==> config.mk <==
export PLATFORM = ihp-sg13g2
export DESIGN_NAME = niosii_system_data_format_adapter_1_data_reader
export DESIGN_NICKNAME = d
export VERILOG_FILES = /design/src/rtl/niosii_system_data_format_adapter_1_data_reader.sv
export SDC_FILE = /design/constraint.sdc
export NUM_CORES = 1
export LEC_CHECK = 0
export ABC_AREA = 0
export BUFFER_PORTS_ARGS = -buffer_cell sg13g2_buf_2
export CAP_MARGIN = 20
export CORE_MARGIN = 20
export CORE_UTILIZATION = 62
export CTS_CLUSTER_SIZE = 8
export DETAILED_ROUTE_END_ITERATION = 6
export HOLD_SLACK_MARGIN = 0.1
export PLACE_DENSITY_LB_ADDON = 0.25
export SKIP_LAST_GASP = 1
export SLEW_MARGIN = 20
export SYNTH_ARGS = -nofsm -noshare
export SYNTH_HDL_FRONTEND = slang
export SYNTH_SLANG_ARGS = --single-unit
==> constraint.sdc <==
create_clock -name clk -period 2.8 [get_ports clk]
set_input_delay 0.56 -clock clk [delete_from_list [all_inputs] [get_ports clk]]
set_output_delay 0.56 -clock clk [all_outputs]
set_load 0.01 [all_outputs]
==> src/rtl/niosii_system_data_format_adapter_1_data_reader.sv <==
`default_nettype none
// ============================================================================
// Module      : niosii_system_data_format_adapter_1_data_reader
// Description : Read-side sequencer for the adapter symbol RAM. It walks the
//               RAM from a start address for a given number of symbols and
//               absorbs the RAM's two-cycle read latency. Symbols leave as an
//               Avalon-ST source with ready/valid backpressure and packet
//               delimiters.
// Revision    : 1.0 - initial release
// ============================================================================
module niosii_system_data_format_adapter_1_data_reader #(
    parameter int DATA_WIDTH    = 8,
    parameter int ADDRESS_WIDTH = 1,
    parameter int DEPTH         = 2,
    parameter int LEN_WIDTH     = 16,
    parameter int FIFO_DEPTH    = 4
) (
    input  logic                     clk,
    input  logic                     reset,
    input  logic                     start,
    input  logic [ADDRESS_WIDTH-1:0] start_address,
    input  logic [LEN_WIDTH-1:0]     length,
    output logic                     busy,
    output logic                     done,
    input  logic                     mem_waitrequest,
    output logic [ADDRESS_WIDTH-1:0] rd_address,
    input  logic [DATA_WIDTH-1:0]    rd_readdata,
    output logic [DATA_WIDTH-1:0]    out_data,
    output logic                     out_valid,
    input  logic                     out_ready,
    output logic                     out_startofpacket,
    output logic                     out_endofpacket
);

    localparam int c_ptr_w = $clog2(FIFO_DEPTH);
    localparam int c_cnt_w = c_ptr_w + 1;
    localparam logic [ADDRESS_WIDTH-1:0] c_last_addr = ADDRESS_WIDTH'(DEPTH - 1);
    localparam logic [c_cnt_w-1:0]       c_fifo_full = c_cnt_w'(FIFO_DEPTH);
    localparam logic [LEN_WIDTH-1:0]     c_len_one   = LEN_WIDTH'(1);

    typedef enum logic [1:0] {
        ST_IDLE  = 2'd0,
        ST_READ  = 2'd1,
        ST_DRAIN = 2'd2
    } state_t;

    state_t r_state;
    state_t w_state_next;

    // Command / address generation
    logic [ADDRESS_WIDTH-1:0] r_rd_address;
    logic [LEN_WIDTH-1:0]     r_remaining;
    logic                     r_first;
    logic                     w_accept;
    logic                     w_issue;
    logic                     w_last_issue;

    // Read-latency tracking pipeline (stage 1 / stage 2)
    logic r_v1;
    logic r_v2;
    logic r_sop1;
    logic r_sop2;
    logic r_eop1;
    logic r_eop2;

    // Output FIFO
    logic [DATA_WIDTH-1:0] r_fifo_data [FIFO_DEPTH];
    logic                  r_fifo_sop  [FIFO_DEPTH];
    logic                  r_fifo_eop  [FIFO_DEPTH];
    logic [c_ptr_w-1:0]    r_wr_ptr;
    logic [c_ptr_w-1:0]    r_rd_ptr;
    logic [c_cnt_w-1:0]    r_fifo_count;
    logic [c_cnt_w-1:0]    w_in_use;
    logic                  w_not_empty;
    logic                  w_push;
    logic                  w_pop;
    logic                  w_head_eop;

    logic r_done;

    // Credit: reads already issued but not yet landed count against FIFO space
    assign w_in_use     = c_cnt_w'(r_v1) + c_cnt_w'(r_v2) + r_fifo_count;
    assign w_not_empty  = (r_fifo_count != '0);
    assign w_push       = r_v2;
    assign w_pop        = w_not_empty && out_ready;
    assign w_head_eop   = w_not_empty && r_fifo_eop[r_rd_ptr];
    assign w_last_issue = (r_remaining == c_len_one);

    // State register
    always_ff @(posedge clk) begin
        if (reset) begin
            r_state <= ST_IDLE;
        end else begin
            r_state <= w_state_next;
        end
    end

    // Next-state, command acceptance and read-issue decisions
    always_comb begin
        w_state_next = r_state;
        w_accept     = 1'b0;
        w_issue      = 1'b0;
        case (r_state)
            ST_IDLE: begin
                if (start && !mem_waitrequest && (length != '0)) begin
                    w_accept     = 1'b1;
                    w_state_next = ST_READ;
                end
            end
            ST_READ: begin
                if (w_in_use < c_fifo_full) begin
                    w_issue = 1'b1;
                    if (w_last_issue) begin
                        w_state_next = ST_DRAIN;
                    end
                end
            end
            ST_DRAIN: begin
                if (w_pop && w_head_eop) begin
                    w_state_next = ST_IDLE;
                end
            end
            default: begin
                w_state_next = ST_IDLE;
            end
        endcase
    end

    // Address counter with wrap at DEPTH-1 and remaining-symbol countdown
    always_ff @(posedge clk) begin
        if (reset) begin
            r_rd_address <= '0;
            r_remaining  <= '0;
            r_first      <= 1'b0;
        end else if (w_accept) begin
            r_rd_address <= start_address;
            r_remaining  <= length;
            r_first      <= 1'b1;
        end else if (w_issue) begin
            r_rd_address <= (r_rd_address == c_last_addr) ? '0
                          : r_rd_address + ADDRESS_WIDTH'(1);
            r_remaining  <= r_remaining - c_len_one;
            r_first      <= 1'b0;
        end
    end

    // Two-stage marker of issued cycles; packet tags travel alongside
    always_ff @(posedge clk) begin
        if (reset) begin
            r_v1   <= 1'b0;
            r_v2   <= 1'b0;
            r_sop1 <= 1'b0;
            r_sop2 <= 1'b0;
            r_eop1 <= 1'b0;
            r_eop2 <= 1'b0;
        end else begin
            r_v1   <= w_issue;
            r_sop1 <= w_issue && r_first;
            r_eop1 <= w_issue && w_last_issue;
            r_v2   <= r_v1;
            r_sop2 <= r_sop1;
            r_eop2 <= r_eop1;
        end
    end

    // FIFO storage; contents are don't-care while empty since outputs are masked
    always_ff @(posedge clk) begin
        if (w_push) begin
            r_fifo_data[r_wr_ptr] <= rd_readdata;
            r_fifo_sop[r_wr_ptr]  <= r_sop2;
            r_fifo_eop[r_wr_ptr]  <= r_eop2;
        end
    end

    // FIFO pointers and occupancy; push+pop together leaves count unchanged
    always_ff @(posedge clk) begin
        if (reset) begin
            r_wr_ptr     <= '0;
            r_rd_ptr     <= '0;
            r_fifo_count <= '0;
        end else begin
            if (w_push) begin
                r_wr_ptr <= r_wr_ptr + c_ptr_w'(1);
            end
            if (w_pop) begin
                r_rd_ptr <= r_rd_ptr + c_ptr_w'(1);
            end
            case ({w_push, w_pop})
                2'b10:   r_fifo_count <= r_fifo_count + c_cnt_w'(1);
                2'b01:   r_fifo_count <= r_fifo_count - c_cnt_w'(1);
                default: r_fifo_count <= r_fifo_count;
            endcase
        end
    end

    // One-cycle completion pulse following the endofpacket transfer
    always_ff @(posedge clk) begin
        if (reset) begin
            r_done <= 1'b0;
        end else begin
            r_done <= w_pop && w_head_eop;
        end
    end

    assign busy              = (r_state != ST_IDLE);
    assign done              = r_done;
    assign rd_address        = r_rd_address;
    assign out_valid         = w_not_empty;
    assign out_data          = w_not_empty ? r_fifo_data[r_rd_ptr] : '0;
    assign out_startofpacket = w_not_empty && r_fifo_sop[r_rd_ptr];
    assign out_endofpacket   = w_head_eop;

endmodule
`default_nettype wire

==> results of run 1 <==
-- cells by family (layout without fill, tap and decap cells) --
family	Yosys count	in the layout	share of synthesized area (%)
AO/OA/AOI/OAI	45	45	6.53
flip-flops	76	76	55.2
multiplexers	54	54	17.5
other	1	76	0.108
buffers and inverters	27	90	3.52
AND/OR/NAND/NOR	117	117	15.4
XOR/XNOR	8	8	1.72
-- routing by layer --
layer,vias up,routed length [µm]
Metal3,85,4800
Metal4,5,510
Metal2,1298,6150
Metal1,1435,-
Metal5,-,22
-- registers in the layout (all words and copies together) (netlist names), 2 cells and up, named ones only --
signal / count
r_fifo_count: 3
r_fifo_data: 32
r_fifo_eop: 4
r_fifo_sop: 4
r_rd_ptr: 2
r_remaining: 16
r_state: 2
r_wr_ptr: 2
-- power breakdown --
part / switching, µW / total (µW) / internal, µW
logic: 116 / 254 / 138
clock network: 280 / 714 / 434
registers: 41.6 / 1620 / 1580
-- cell usage in the layout, fill, tap and decap left out, types with 2 or more instances in the layout --
cell      synthesis  final
dfrbpq_1         76     76
tiehi             1     76
buf_2             2     43
mux2_1           42     42
nor2_1           24     24
a21oi_1          22     22
nand2_1          20     20
nor2b_1          19     19
buf_1            14     17
buf_8             1     16
nor3_1           15     15
inv_1             9     13
nand3_1          13     13
o21ai_1          11     11
mux4_1           10     10
a22oi_1           9      9
nor4_1            7      7
and2_1            6      6
xnor2_1           5      5
xor2_1            3      3
nand2b_1          3      3
or2_1             2      2
nand4_1           2      2
mux2_2            2      2
nor4_2            2      2
a221oi_1          2      2
-- final timing paths --
kind / start / slack (ns) / end
max reg2reg: r_state[0] / 1.24 / r_remaining[15]
min: r_eop1 / 0.26 / r_eop2
max: flop / 0.80 / out_data[6]
min reg2reg: r_eop1 / 0.26 / r_eop2
-- per-stage QoR --
step	utilization [%]	instance area (µm²)	power, µW	std cells
5_1_grt	78.8	8030	2670	466
3_5_place_dp	74.7	7610	1880	445
4_1_cts	78.8	8030	2600	466
3_3_place_gp	74.7	7610	1870	445
2_1_floorplan	-	7290	1810	403
6_report	78.8	8030	2590	466
-- layout make-up --
cell class	count	area, µm²
clock buffer	17	392
sequential	76	3720
inverter	9	49.0
timing repair buffer	60	513
clock inverter	4	21.8
tie	76	552
multi-input combinational	224	2780
fill	392	2160
==> metrics.csv, run 1 <==
metric;value;unit
firstDrtPassIters;4;
die_w;144;µm
p_leak;0.186;µW
grt_use_total;7.75;%
place_hpwl;8790;µm
whs;0.258;ns
metal4_usage;0.285;%
vias_per_cell;6.06;
synth_top_cell_by_area;dfrbpq_1;
relSlewSlack;79.1;%
synth_common_cells;dfrbpq_1, mux2_1, nor2_1;
syn-instance-count;328;
min_period;2.00;ns
cts_buffers;17;
ys_warn_count;1;
finalSetupViolCount;0;
wl_per_cell;24.6;µm
grt_pass1_wl;18100;µm
drc;0;
cp_top_family;flip-flops;
worstHoldPathType;reg2reg;
drv_cap;0;
start_util;66.2;%
drv_slew;0;
cts.sinks;76;
n_antenna_cell;0;
drtIter0Drc;219;
core_area;0.0102;mm²
cts.clk_slew.worst_paths;0.03;ns
post-route-period-util;71.3;%
grt_pass1_vias;2863;
hold_buffers;0;
vdd_drop_max;2.80;mV
io_buffer_count;43;
finClkSkew;0.00409;ns
metal3_usage;11.7;%
vias;2823;
ys_seq_elements;76;
cts_setup_buffers;0;
cts_resized;0;
finalWeightedCongestion;0.529;
tap_cells;0;
gr-usage-metal2;20.1;%
ant_nets;0;
postSynthAreaPerCell;20.6;µm²
failed_checks;fanout limit;
r2r_cells;7;
place_ws;0.902;ns
crit_type;reg2out;
grt-ovfl-total;0;
rsz0062_at_grt;no;
cp_cell_sequence;buf_1 > mux4_1 > nor2b_1 > buf_2;
antenna_found_initial;0;
grt.busiest_layer;Metal2;
totalWireLength;11500;µm
rows;26;
setup_slack;0.805;ns
cts_tree;done;
die_area;0.0208;mm²
worstPathMaxFanout;7;
dominantRegCellSynth;dfrbpq_1;
htree_levels;4;
synth.cell_area;0.00674;mm²
crit_required;2.24;ns
whs_path_depth;1;
synth_top_area_share;55.2;%
slowest_stage;dfrbpq_1;
synth-seq-area-share;55.2;%
cp.depth;4;
synth_most_common_cell;dfrbpq_1;
critPathBufInv;2;
cp-end-kind;output pin;
grt_start_max_net_pins;17;
cts_root_buf;buf_4;
arrival;1.44;ns
area_delta_synth_final;19.0;%
power.density;322;mW/mm²
drive_above_1_share;14.2;%
max_stage_delay;0.40;ns
fin_tns_setup;0;ns
clockBufferDepth;2;
fmax;0.501;GHz
clk_latency;0.33;ns
fanout_violations;1;
nets;494;
critPathLaunchType;flop;
synth.area.top_cells;dfrbpq_1, mux2_1, mux4_1, a21oi_1, nor2_1;
synthDistinctLibCells;32;
worstMarginPinSlew;0.525;ns
ios;44;
die_y;144;µm
run_status;complete, but fails checks;
hold_violations;0;
Note: power is estimated with default switching activity, not from simulation.
==> inputs of run 2 (changes only) <==
--- a/config.mk
+++ b/config.mk
@@ -9,7 +9,7 @@
 export BUFFER_PORTS_ARGS = -buffer_cell sg13g2_buf_2
 export CAP_MARGIN = 20
 export CORE_MARGIN = 20
-export CORE_UTILIZATION = 62
+export CORE_UTILIZATION = 52
 export CTS_CLUSTER_SIZE = 8
 export DETAILED_ROUTE_END_ITERATION = 6
 export HOLD_SLACK_MARGIN = 0.1
==> constraint.sdc (replaced) <==
create_clock -name clk -period 1.8 [get_ports clk]
set_input_delay 0.36 -clock clk [delete_from_list [all_inputs] [get_ports clk]]
set_output_delay 0.36 -clock clk [all_outputs]
set_load 0.01 [all_outputs]
==> metrics.csv, run 2 (synthesis gave the netlist of run 1 again) <==
metric;value;unit;change
fillers;609;;+55%
r2r_cells;6;;-1
slowest_stage;mux4_1;;
final_cell_mix;dfrbpq_1, tiehi, buf_2, mux2_1, nor2_1;;
drv_slew;0;;unchanged
reg.largest.list;r_fifo_data (32), r_remaining (16);;
drv_cap;0;;unchanged
die_area;0.0237;mm²;+14%
design_area;0.00806;mm²;+0.43%
min_period;1.66;ns;
failed_checks;fanout limit;;
setup_slack;0.140;ns;-0.665 ns
core_area;0.0124;mm²;+22%
area_delta_synth_final;19.5;%;
cp_top_family;buffers and inverters;;
regToRegSetupSlack;0.45;ns;-0.79 ns
n_antenna_cell;0;;unchanged
vias_per_cell;5.76;;-5.0%
nets;496;;+0.40%
cp_cell_sequence;buf_2 > mux4_1 > nor2b_1 > buf_2;;
pwr-share-comb;9.9;%;about the same
clk_latency;0.33;ns;about the same
run_status;complete, but fails checks;;
p_leak;0.317;µW;+70%
die_w;154;µm;+6.6%
relSlewSlack;86.1;%;+7.0 points
worstMarginPinSlew;0.348;ns;-0.176 ns
antenna_found_initial;0;;unchanged
rows;29;;+12%
cp.depth;4;;unchanged
hold_violations;0;;unchanged
critPathLaunchType;flop;;
wl_per_cell;23.7;µm;-3.9%
cts.clk_slew.worst_paths;0.03;ns;about the same
vias;2694;;-4.6%
start_util;54.3;%;-12 points
drive_above_1_share;15.2;%;+1.0 points
cp-end-kind;output pin;;
regArea;0.00372;mm²;unchanged
grt_start_max_net_pins;17;;unchanged
firstDrtPassIters;4;;unchanged
io_buffer_count;43;;unchanged
p_switching;667;µW;+52%
critPathBufInv;2;;unchanged
multi_input_area;0.00278;mm²;+0.26%
vdd_drop_max;5.23;mV;+87%
drc;0;;unchanged
grt-ovfl-total;0;;unchanged
fin_util;64.9;%;-14 points
drtIter0Drc;153;;-30%
fanout_violations;1;;unchanged
path_common_cell;buf_2;;
postPlaceCellArea;0.00764;mm²;+0.36%
tap_cells;0;;unchanged
ios;44;;unchanged
grt_pass1_vias;2829;;-1.2%
finClkSkew;0.00521;ns;+0.00112 ns
rsz0062_at_grt;no;;
pwr-share-seq;62.6;%;about the same
post-route-period-util;92.2;%;
cts_tree;done;;
p_clk_share;27.5;%;about the same
cts_buffers;17;;unchanged
power.density;498;mW/mm²;+55%
worstPathMaxFanout;8;;+1
fmax;0.602;GHz;
worstHoldPathType;in2reg;;
crit_type;reg2out;;
regMostFlops;r_fifo_data;;
cts_setup_buffers;0;;unchanged
fin_tns_setup;0;ns;unchanged
grt_use_total;6.71;%;-1.0 points
r2r-end;r_remaining[15];;
place_ws;0.202;ns;-0.700 ns
crit_required;1.44;ns;-0.80 ns
finalSetupViolCount;0;;unchanged
setup.worst_path.end;out_data[7];;
crit-reg2reg-launch;r_state[0];;
htree_levels;4;;unchanged
place_hpwl;8670;µm;-1.3%
ant_nets;0;;unchanged
largest_register_ffs;32;;unchanged
p_int;3350;µW;+56%
arrival;1.30;ns;-0.14 ns
cts.sinks;76;;unchanged
cts_root_buf;buf_4;;
max_stage_delay;0.29;ns;-0.11 ns
die_y;154;µm;+6.6%
grt_pass1_wl;17900;µm;-1.2%
totalWireLength;11100;µm;-3.5%
finalWeightedCongestion;0.520;;-1.7%
clockBufferDepth;2;;unchanged
switching_share;16.6;%;-0.31 points
==> run 2: cell count changes in the layout (fill, tap and decap cells not counted) <==
| cell | delta |
|---|---|
| buf_1 | -2 |
| nor3_1 | -1 |
| buf_2 | +3 |
| buf_4 | +1 |
| nor3_2 | +1 |
==> run 2: worst min-delay path by stage <==
stage                     startpoint             end  cells after the start  slack [ns]
after floorplan               r_eop1          r_eop2                      1        0.25
after global placement        r_eop1          r_eop2                      1        0.25
after detailed placement      r_eop1          r_eop2                      1        0.25
after CTS                      reset  r_remaining[5]                      2        0.17
after global routing           reset  r_remaining[4]                      2        0.16
final                          reset  r_remaining[4]                      2        0.18
==> run 2: area by class of cell <==
type | count | area share [%]
Clock inverter | 4 | 0.270
Clock buffer | 17 | 4.86
Timing Repair Buffer | 62 | 6.71
Multi-Input combinational cell | 224 | 34.5
Sequential cell | 76 | 46.2
Tie cell | 76 | 6.84
Inverter | 9 | 0.608
==> run 2: timing repair <==
item / in CTS / in global routing
hold buffers: 0 / 0
hold endpoints to repair: 0 / 0
endpoints found under the setup margin: 8 / 0
gates resized for setup: 1 / 0
==> run 2: metrics by stage <==
| step | hold slack (ns) | cells | power, µW |
|---|---|---|---|
| finish | 0.182 | 468 | 4010 |
| global route | 0.162 | 468 | 4140 |
| CTS | 0.167 | 468 | 4040 |
| detailed placement | 0.249 | 447 | 2920 |
| global placement | 0.249 | 447 | 2910 |
| floorplan | 0.246 | 403 | 2820 |
==> run 2: power by group through the flow <==
| stage | registers, µW | logic, µW | clock network, µW |
|---|---|---|---|
| after floorplan | 2510 | 306 | 0 |
| after global placement | 2530 | 387 | 0 |
| after detailed placement | 2530 | 392 | 0 |
| after CTS | 2510 | 395 | 1130 |
| after global routing | 2520 | 435 | 1190 |
| final | 2510 | 397 | 1110 |
==> run 2: metal layers <==
layer   routed length (µm)  up-vias  global-route usage, %
Metal5                   0        -                      0
Metal4                 388        0                  0.271
Metal3                4610       73                   10.2
Metal2                6090     1184                   17.3
Metal1                   -     1437                      -
==> inputs of run 3 (changes only) <==
--- a/config.mk
+++ b/config.mk
@@ -6,10 +6,12 @@
 export NUM_CORES = 1
 export LEC_CHECK = 0
 export ABC_AREA = 0
-export BUFFER_PORTS_ARGS = -buffer_cell sg13g2_buf_2
+export BUFFER_PORTS_ARGS = -buffer_cell sg13g2_buf_4
 export CAP_MARGIN = 20
+export CELL_PAD_IN_SITES_DETAIL_PLACEMENT = 0
+export CELL_PAD_IN_SITES_GLOBAL_PLACEMENT = 1
 export CORE_MARGIN = 20
-export CORE_UTILIZATION = 52
+export CORE_UTILIZATION = 44
 export CTS_CLUSTER_SIZE = 8
 export DETAILED_ROUTE_END_ITERATION = 6
 export HOLD_SLACK_MARGIN = 0.1
==> constraint.sdc (replaced) <==
create_clock -name clk -period 1.8 [get_ports clk]
set_input_delay 0.36 -clock clk [delete_from_list [all_inputs] [get_ports clk]]
set_output_delay 0.36 -clock clk [all_outputs]
set_load 0.1 [all_outputs]
==> metrics.csv, run 3 (synthesis gave the netlist of run 1 again) <==
metric;value;unit;change
ant_nets;0;;unchanged
drc;0;;unchanged
arrival;1.29;ns;about the same
fanout_violations;1;;unchanged
tap_cells;0;;unchanged
finalSetupViolCount;0;;unchanged
r2r_cells;6;;unchanged
rows;32;;+10%
hold_buffers;0;;unchanged
nets;498;;+0.40%
worstMarginPinSlew;0.413;ns;+0.0647 ns
finClkSkew;0.00379;ns;-0.00141 ns
die_area;0.0268;mm²;+13%
drive_above_1_share;15.1;%;-0.065 points
setup_slack;0.146;ns;+0.00572 ns
failed_checks;fanout limit;;
htree_levels;4;;unchanged
pwr-share-seq;61.1;%;-1.5 points
reg.largest.list;r_fifo_data (32), r_remaining (16);;
n_antenna_cell;0;;unchanged
vdd_drop_max;4.89;mV;-6.6%
whs;0.166;ns;-0.0153 ns
p_clk_share;27.3;%;-0.2 points
min_period;1.65;ns;-0.00572 ns
p_switching;740;µW;+11%
area_delta_synth_final;23.5;%;
cts_resized;1;;unchanged
grt_pass1_vias;2840;;+0.39%
totalWireLength;11400;µm;+2.4%
core_area;0.0149;mm²;+20%
die_y;164;µm;+6.4%
clk_latency;0.33;ns;about the same
cts_tree;done;;
antenna_found_initial;0;;unchanged
whs_path_depth;2;;unchanged
vias_per_cell;5.74;;-0.28%
place_hpwl;8810;µm;+1.6%
wl_per_cell;24.2;µm;+2.0%
cts_setup_buffers;0;;unchanged
place_ws;0.215;ns;+0.0128 ns
pwr-share-comb;11.6;%;+1.7 points
grt_pass1_wl;18200;µm;+1.9%
final_cell_mix;dfrbpq_1, tiehi, buf_4, mux2_1, nor2_1;;
relSlewSlack;83.5;%;-2.6 points
rsz0062_at_grt;no;;
cts.clk_slew.worst_paths;0.04;ns;about the same
run_status;complete, but fails checks;;
crit_type;reg2out;;
grt_use_total;6.11;%;-0.59 points
ios;44;;unchanged
fmax;0.605;GHz;+0.35%
post-route-period-util;91.9;%;-0.32 points
worstHoldPathType;in2reg;;
grt_start_max_net_pins;17;;unchanged
clockBufferDepth;2;;unchanged
largest_register_ffs;32;;unchanged
io_buffer_count;43;;unchanged
cp-end-kind;output pin;;
cts_buffers;17;;unchanged
crit_required;1.44;ns;about the same
worstPathMaxFanout;8;;unchanged
grt-ovfl-total;0;;unchanged
p_leak;0.459;µW;+45%
critPathLaunchType;flop;;
die_w;164;µm;+6.4%
regMostFlops;r_fifo_data;;
vias;2698;;+0.15%
switching_share;18.0;%;+1.4 points
hold_violations;0;;unchanged
cts_root_buf;buf_4;;
power.density;493;mW/mm²;-0.88%
cts.sinks;76;;unchanged
start_util;45.2;%;-9.1 points
regToRegSetupSlack;0.46;ns;about the same
drtIter0Drc;103;;-33%
firstDrtPassIters;4;;unchanged
fin_tns_setup;0;ns;unchanged
finalWeightedCongestion;0.506;;-2.7%
p_int;3370;µW;+0.73%
drv_cap;0;;unchanged
drv_slew;0;;unchanged
run 3: cell types whose count changed in the layout (fill, tap and decap cells not counted):
cell	previous run	this run
buf_2	46	1
buf_4	2	46
buf_1	15	17
buf_8	16	17
run 3: layer usage:
metal / track usage [%] / vias to the layer above / wire length (µm)
Metal1: - / 1445 / -
Metal2: 15.6 / 1205 / 6150
Metal3: 9.52 / 48 / 4970
Metal4: 0 / 0 / 235
Metal5: 0 / - / 0
run 3: power by group through the flow:
stage / registers [µW] / clock network, µW / logic, µW
6_report: 2510 / 1120 / 478
5_1_grt: 2520 / 1210 / 519
4_1_cts: 2510 / 1150 / 476
3_5_place_dp: 2530 / 0 / 472
3_3_place_gp: 2530 / 0 / 471
2_1_floorplan: 2520 / 0 / 352
run 3: final timing paths:
| path | from | to |
|---|---|---|
| worst max-delay path | flop | out_data[2] |
| worst min-delay path | reset | r_remaining[9] |
| worst max register to register | r_state[0] | r_remaining[15] |
| worst min register to register | r_eop1 | r_eop2 |
run 3: per-stage QoR:
stage	cell area, µm²	instances	power, µW	util (%)
finish	8330	470	4110	55.8
CTS	8320	470	4140	55.8
floorplan	7290	403	2870	-
global route	8330	470	4250	55.8
detailed placement	7900	449	3010	53.0
global placement	7900	449	3000	53.0
run 3: critical path, stage by stage (launching register included):
cell      delay [ns]
dfrbpq_1        0.26
buf_4           0.21
mux4_1          0.26
nor2b_1         0.08
buf_4           0.15
run 3: layout make-up:
class                           instances  area (µm²)
Clock buffer                           17         392
Clock inverter                          4        21.8
Fill cell                             810        6590
Inverter                                9        49.0
Multi-Input combinational cell        224        2780
Sequential cell                        76        3720
Tie cell                               76         552
Timing Repair Buffer                   64         809
